===== config.mk =====
export PLATFORM = ihp-sg13g2
export DESIGN_NAME = pc_seq
export DESIGN_NICKNAME = d
export VERILOG_FILES = /design/src/rtl/microc_pkg.sv /design/src/rtl/ret_stack.sv /design/src/rtl/pc_seq.sv
export SDC_FILE = /design/constraint.sdc
export NUM_CORES = 1
export LEC_CHECK = 0
export BUFFER_PORTS_ARGS = -buffer_cell sg13g2_buf_2
export CORE_AREA = 18 18 128 131
export CTS_BUF_LIST = sg13g2_buf_2 sg13g2_buf_4 sg13g2_buf_8
export CTS_CLUSTER_DIAMETER = 60
export DETAILED_ROUTE_END_ITERATION = 10
export DIE_AREA = 0 0 146 149
export PLACE_DENSITY = 0.62
export SKIP_LAST_GASP = 1
export SLEW_MARGIN = 20
export SYNTH_ARGS = -nofsm -noshare
export SYNTH_HDL_FRONTEND = slang
export SYNTH_SLANG_ARGS = --single-unit

===== constraint.sdc =====
create_clock -name clk -period 2.35 [get_ports clk]
set_input_delay 0.3525 -clock clk [delete_from_list [all_inputs] [get_ports clk]]
set_output_delay 0.3525 -clock clk [all_outputs]
set_load 0.02 [all_outputs]

===== src/rtl/microc_pkg.sv =====
// Shared definitions for the microcontroller fetch path: PC operation codes
// and the width helper for return-stack pointers.
package microc_pkg;

  typedef enum logic [1:0] {
    PC_INC  = 2'b00,
    PC_JMP  = 2'b01,
    PC_CALL = 2'b10,
    PC_RET  = 2'b11
  } pc_op_t;

  // A stack of `depth` entries needs to count 0..depth inclusive.
  function automatic int sp_width(input int depth);
    return $clog2(depth + 1);
  endfunction

endpackage


===== src/rtl/ret_stack.sv =====
// Hardware return-address stack: LIFO register array with an occupancy
// pointer. Pushes when full and pops when empty are ignored.
module ret_stack
  import microc_pkg::*;
#(
  parameter int AW    = 10,
  parameter int DEPTH = 4
) (
  input  logic                         clk,
  input  logic                         reset,
  input  logic                         push,
  input  logic                         pop,
  input  logic [AW-1:0]                din,
  output logic [AW-1:0]                top,
  output logic [sp_width(DEPTH)-1:0]   sp,
  output logic                         empty,
  output logic                         full
);

  localparam int SPW = sp_width(DEPTH);
  localparam int IW  = (DEPTH > 1) ? $clog2(DEPTH) : 1;

  logic [AW-1:0]  mem [DEPTH];
  logic [SPW-1:0] sp_q;
  logic           do_push;
  logic           do_pop;
  logic [IW-1:0]  wr_idx;
  logic [IW-1:0]  top_idx;

  assign empty   = (sp_q == '0);
  assign full    = (sp_q == SPW'(DEPTH));
  assign do_push = push && !full;
  assign do_pop  = pop && !empty;
  assign wr_idx  = IW'(sp_q);
  assign top_idx = IW'(sp_q - SPW'(1));
  assign top     = empty ? '0 : mem[top_idx];
  assign sp      = sp_q;

  // NOTE: sequential state uses non-blocking assignments so every register
  // samples pre-edge values regardless of statement order.
  always_ff @(posedge clk) begin
    if (reset) begin
      sp_q <= '0;
    end else if (do_push) begin
      sp_q <= sp_q + SPW'(1);
    end else if (do_pop) begin
      sp_q <= sp_q - SPW'(1);
    end
  end

  // NOTE: the entry array is deliberately not reset; sp = 0 already marks
  // every entry invalid, and leaving it out keeps it a plain register file.
  always_ff @(posedge clk) begin
    if (!reset && do_push) begin
      mem[wr_idx] <= din;
    end
  end

endmodule


===== src/rtl/pc_seq.sv =====
// Program-counter sequencer: PC register, next-PC selection (INC/JMP/CALL/RET),
// sticky stack-error flags and stall gating around the return-address stack.
module pc_seq
  import microc_pkg::*;
#(
  parameter int            AW       = 10,
  parameter int            DEPTH    = 4,
  parameter logic [AW-1:0] RESET_PC = '0
) (
  input  logic                         clk,
  input  logic                         reset,
  input  logic                         stall,
  input  logic [1:0]                   pc_op,
  input  logic [AW-1:0]                jump_addr,
  output logic [AW-1:0]                pc,
  output logic [sp_width(DEPTH)-1:0]   sp,
  output logic                         stk_empty,
  output logic                         stk_full,
  output logic                         ovf,
  output logic                         unf
);

  pc_op_t        op;
  logic [AW-1:0] pc_q;
  logic [AW-1:0] pc_inc;
  logic [AW-1:0] pc_next;
  logic [AW-1:0] stk_top;
  logic          push;
  logic          pop;
  logic          ovf_set;
  logic          unf_set;

  assign op     = pc_op_t'(pc_op);
  assign pc_inc = pc_q + AW'(1);
  assign pc     = pc_q;

  ret_stack #(
    .AW    (AW),
    .DEPTH (DEPTH)
  ) u_ret_stack (
    .clk   (clk),
    .reset (reset),
    .push  (push),
    .pop   (pop),
    .din   (pc_inc),
    .top   (stk_top),
    .sp    (sp),
    .empty (stk_empty),
    .full  (stk_full)
  );

  // NOTE: every output of this block gets a default first, so no path
  // through the case can leave a signal unassigned and infer a latch.
  always_comb begin
    pc_next = pc_inc;
    push    = 1'b0;
    pop     = 1'b0;
    ovf_set = 1'b0;
    unf_set = 1'b0;
    if (!stall) begin
      case (op)
        PC_INC: pc_next = pc_inc;
        PC_JMP: pc_next = jump_addr;
        PC_CALL: begin
          pc_next = jump_addr;
          push    = 1'b1;
          ovf_set = stk_full;
        end
        PC_RET: begin
          if (stk_empty) begin
            unf_set = 1'b1;
          end else begin
            pop     = 1'b1;
            pc_next = stk_top;
          end
        end
        default: pc_next = pc_inc;
      endcase
    end
  end

  always_ff @(posedge clk) begin
    if (reset) begin
      pc_q <= RESET_PC;
      ovf  <= 1'b0;
      unf  <= 1'b0;
    end else if (!stall) begin
      pc_q <= pc_next;
      ovf  <= ovf | ovf_set;
      unf  <= unf | unf_set;
    end
  end

endmodule


==> flow_summary.yaml, run 1 <==
outcome:
  status: "complete, no violations"
placement:
  pre_cts_ws_ns: 0.785
  gp_congestion: 0.521
  dp_cells: 390
  dp_hpwl_um: 7880
  io_buffer_count: 31
critical_path:
  cp-start-kind: "flop"
  critPathArrivalTime_ns: 1.14
  crit_path_max_fanout: 8
  endpoint_kind: "output port"
  critPathKind: "flop to output port"
  critPathRequiredTime_ns: 2.00
die:
  taps: 0
  die_w_um: 146
  core-area_um2: 12000
  num_rows: 29
  die_h_um: 149
  start_util: 0.442
  die-area_um2: 21800
  boundaryPins: 32
final_layout:
  drive_above_1_share: 0.118
  layout.cells.non_filler: 400
  final_core_util: 0.504
  antenna_cells: 0
  layout_common_cells: "55 x a21oi_1, 55 x dfrbpq_1, 55 x tiehi"
  nFillCells: 699
  fin_nets: 416
  syn2layout_area_growth_pct: 14.1
clock_tree:
  clock-sinks: 55
  cts-root-buf: "buf_4"
  clock_latency_ns: 0.23
  cts_tree: "done"
  holdBufCountCts: 0
  ctsResizeCount: 0
  cts_post_setup_buffers_inserted: 0
  cts_made_buffers: 9
  path_clk_slew_ns: 0.05
  clockBufferDepth: 2
  htreeDepth: 3
route:
  wl_metal2_um: 5080
  drt_iter0_drc: 200
  wl_metal3_um: 4730
  dr_wl_metal4_um: 169
  drtPass1Iterations: 4
  dr_total_vias: 2379
  routed_wirelength_um: 10000
  via_per_inst: 5.95
  wl_per_cell_um: 25.0
  route.detailed.drc: 0
  postRouteAntennaNets: 0
timing:
  finalSetupTns_ns: 0
  tightest_slew_ns: 0.306
  post-route-period-util: 0.637
  slew_headroom: 0.878
  fin_skew_ns: 0.00694
  drv_slew: 0
  max_freq_mhz: 668
  rsz0062_at_grt: "no"
  min_period_ns: 1.50
  drv_fanout: 0
  setup_viol: 0
  fin_ws_ns: 0.853
  final-hold-violation-count: 0
power:
  seq_power_share: 0.715
  swShare: 0.190
  power_leakage_nw: 394
  p_sw_mw: 0.414
  peakVddDrop_mv: 2.24
  p_comb_frac: 0.129
  totalPowerFinal_mw: 2.18
  power_frac_clock: 0.156
  p_int_mw: 1.76
  power.density_nw_per_um2: 360
synth:
  synth_seq_area_share: 0.508
  synthesis.area_um2: 5310
  ys_ff_latch: 55
  synthFlopType: "dfrbpq_1"
  synth_cells: 303
  postSynthAreaPerCell_um2: 17.5
  ys_types: 32
  synth-warning-count: 1
worst_hold_path:
  holdCritPathClass: "flop to flop"
run:
  max-cap-violations: 0
global_route:
  grtUsageTotal: 0.0665
  overflow: 0
  antenna_found_initial: 0
  grt_max_degree: 9
  grt_pass1_vias: 2397
  grt_pass1_wl_um: 16000
[per-layer routing]
metal / up-vias / global-route usage / part of all wire
Metal5: - / 0 / 0.0038
Metal3: 36 / 0.104 / 0.47
Metal1: 1258 / - / -
Metal4: 3 / 0 / 0.017
Metal2: 1082 / 0.171 / 0.51
[cells in the mapped netlist (4+ instances only)]
cell type / count / share of area
inv_1: 14 / 0.014
nand2b_1: 7 / 0.012
mux4_1: 6 / 0.043
nor3_1: 5 / 0.0086
a221oi_1: 19 / 0.052
nor2b_1: 5 / 0.0086
nor2_1: 46 / 0.063
nand3_1: 5 / 0.0086
mux2_1: 5 / 0.017
a21oi_1: 55 / 0.094
and2_1: 8 / 0.014
nand2_1: 6 / 0.0082
o21ai_1: 8 / 0.014
buf_1: 5 / 0.0068
a22oi_1: 4 / 0.0082
xnor2_1: 11 / 0.030
dfrbpq_1: 55 / 0.51
buf_2: 12 / 0.021
[flip-flops by register name, indices dropped and copies added (netlist names)]
signal,count
ovf,1
unf,1
u_ret_stack.mem,40
pc,10
u_ret_stack.sp,3
[logic make-up after synthesis]
group	share of synthesized area
mux	0.0602
other cells	0.00137
xor+xnor	0.0328
simple gates	0.165
compound gates	0.175
buf+inv	0.0578
flops	0.508
[final timing paths]
check | startpoint | endpoint | slack (ns) | cells after the start
worst max-delay path | u_ret_stack.sp[0] | stk_empty | 0.85 | 3
worst max register to register | u_ret_stack.sp[0] | pc[4] | 0.86 | 5
worst min register to register | ovf | ovf | 0.29 | 2
worst min-delay path | ovf | ovf | 0.29 | 2
[power groups by stage]
stage	logic [mW]	registers, mW	clock network (mW)
finish	0.281	1.56	0.340
global route	0.319	1.57	0.390
CTS	0.282	1.56	0.355
detailed placement	0.280	1.58	0
global placement	0.275	1.57	0
floorplan	0.204	1.56	0
[through the flow]
stage	cell area [um2]	hold slack [ns]
after floorplan	5700	0.276
after global placement	5910	0.270
after detailed placement	5910	0.277
after CTS	6050	0.292
after global routing	6050	0.303
final	6050	0.287
[final cells by class]
class                   instances  area (um2)  share of cell area
flip-flops and latches         55        2690               0.445
multi-input cells             212        2300               0.380
repair buffers                 54         448              0.0741
tie cells                      55         399              0.0660
clock buffers                   9         131              0.0216
inverters                      14        76.2              0.0126
clock inverters                 1        5.44            0.000900
[worst max-delay path, stage by stage, from the launching register on]
cell and delay [ns]:
dfrbpq_1 0.25, buf_1 0.18, nor3_2 0.30, buf_2 0.18
Power figures use the tool's default switching activity.
==> run 2, diff against run 1 <==
Clock period 2.35 ns to 1.4 ns, I/O delays scaled along.
==> run 2 against run 1 <==
Compared with the run above: clock power up 74%; first-iteration DRC count fell by 19%; critical path depth rose by 2; core utilization increased by 1.0 points; via count rose by 3.7%; cell count is 3.3% higher; sequential share of layout area fell by 0.89 points; die area unchanged; clock skew increased by 0.0014 ns; wire length increased by 3.8%; power up 69%; global-route usage rose by 0.33 points.
==> flow_summary.yaml, run 2 (synthesis results as in run 1) <==
clock_tree:
  cts-root-buf: "buf_4"
  cts_tree: "done"
  clockBufferDepth: 2
  cts_made_buffers: 9
  holdBufCountCts: 0
  cts_post_setup_buffers_inserted: 0
  ctsResizeCount: 0
  htreeDepth: 3
  clock_latency_ns: 0.25
  clock-sinks: 55
  path_clk_slew_ns: 0.06
final_layout:
  largest_register: "u_ret_stack.mem"
  final_core_util: 0.515
  nFillCells: 713
  layout_common_cells: "55 x a21oi_1, 55 x dfrbpq_1, 55 x tiehi"
  fin_nets: 429
  largest_reg_flops: 40
  antenna_cells: 0
  drive_above_1_share: 0.133
  syn2layout_area_growth_pct: 16.4
timing:
  slew_headroom: 0.879
  tightest_slew_ns: 0.303
  final-hold-violation-count: 0
  drv_fanout: 0
  post-route-period-util: 0.892
  finalSetupTns_ns: 0
  setup_viol: 0
  fin_skew_ns: 0.00832
  min_period_ns: 1.25
  max_freq_mhz: 800
  rsz0062_at_grt: "no"
  drv_slew: 0
route:
  topRoutingLayerUsed: "Metal5"
  drt_iter0_drc: 162
  wl_per_cell_um: 25.2
  dr_total_vias: 2468
  dr_wl_metal4_um: 211
  route.detailed.drc: 0
  routed_wirelength_um: 10400
  wl_metal2_um: 5340
  postRouteAntennaNets: 0
  drtPass1Iterations: 4
  wl_metal3_um: 4850
  via_per_inst: 5.98
worst_hold_path:
  holdCritPathClass: "input port to flop"
  hold_path_depth: 3
  hold_start: "jump_addr[4]"
critical_path:
  worst_r2r_path_depth: 5
  cp-start-kind: "flop"
  startpoint: "u_ret_stack.sp[0]"
  critPathKind: "flop to flop"
  critPathArrivalTime_ns: 1.36
  critPathRequiredTime_ns: 1.51
  endpoint_kind: "flop"
  crit_path_max_fanout: 8
  r2r-start: "u_ret_stack.sp[0]"
power:
  power_leakage_nw: 382
  peakVddDrop_mv: 4.92
  power.density_nw_per_um2: 598
die:
  start_util: 0.442
  die-area_um2: 21800
  die_h_um: 149
  die_w_um: 146
  taps: 0
  boundaryPins: 32
  core-area_um2: 12000
  num_rows: 29
global_route:
  grt_max_degree: 9
  overflow: 0
  antenna_found_initial: 0
  grtUsageTotal: 0.0699
  grt_pass1_vias: 2603
  grt_pass1_wl_um: 16700
placement:
  io_buffer_count: 31
  gp_congestion: 0.524
  dp_hpwl_um: 8210
outcome:
  status: "complete, no violations"
run:
  max-cap-violations: 0
-- run 2: critical path, stage by stage, from the launching register on --
cell      delay [ns]
dfrbpq_1        0.26
nor3_2          0.25
a21o_1          0.28
a22oi_1         0.12
a21o_1          0.14
a21oi_1         0.07
-- run 2: layer usage --
metal	GRT usage	up-vias
Metal4	0.00263	2
Metal3	0.113	37
Metal5	0	-
Metal2	0.172	1139
Metal1	-	1290
-- run 2: area by class of cell --
cell class | count | area, um2 | area share
clock inverters | 1 | 5.44 | 0.000882
inverters | 14 | 76.2 | 0.0123
multi-input cells | 212 | 2300 | 0.372
flip-flops and latches | 55 | 2690 | 0.436
repair buffers | 67 | 572 | 0.0926
clock buffers | 9 | 131 | 0.0212
tie cells | 55 | 399 | 0.0646
-- run 2: path summary, 6_finish.rpt --
path,to,slack [ns]
worst max-delay path,pc[1],0.15
worst min-delay path,pc[4],0.21
worst max register to register,pc[1],0.15
worst min register to register,ovf,0.29
-- run 2: report_power, final --
| group | total (mW) | switching, mW | internal (mW) |
|---|---|---|---|
| sequential | 2.62 | 0.118 | 2.50 |
| clock | 0.591 | 0.351 | 0.240 |
| combinational | 0.478 | 0.254 | 0.224 |
| total | 3.69 | 0.724 | 2.97 |
-- run 2: stage by stage --
| step | setup WS [ns] | hold slack (ns) | cells | total power, mW | instance area (um2) |
|---|---|---|---|---|---|
| after global placement | 0.144 | 0.270 | 403 | 3.12 | 6040 |
| after detailed placement | 0.140 | 0.275 | 403 | 3.13 | 6040 |
| final | 0.151 | 0.206 | 413 | 3.69 | 6170 |
| after floorplan | 0.202 | 0.276 | 357 | 2.97 | 5700 |
| after global routing | 0.0333 | 0.190 | 413 | 3.86 | 6170 |
| after CTS | 0.135 | 0.195 | 413 | 3.71 | 6170 |
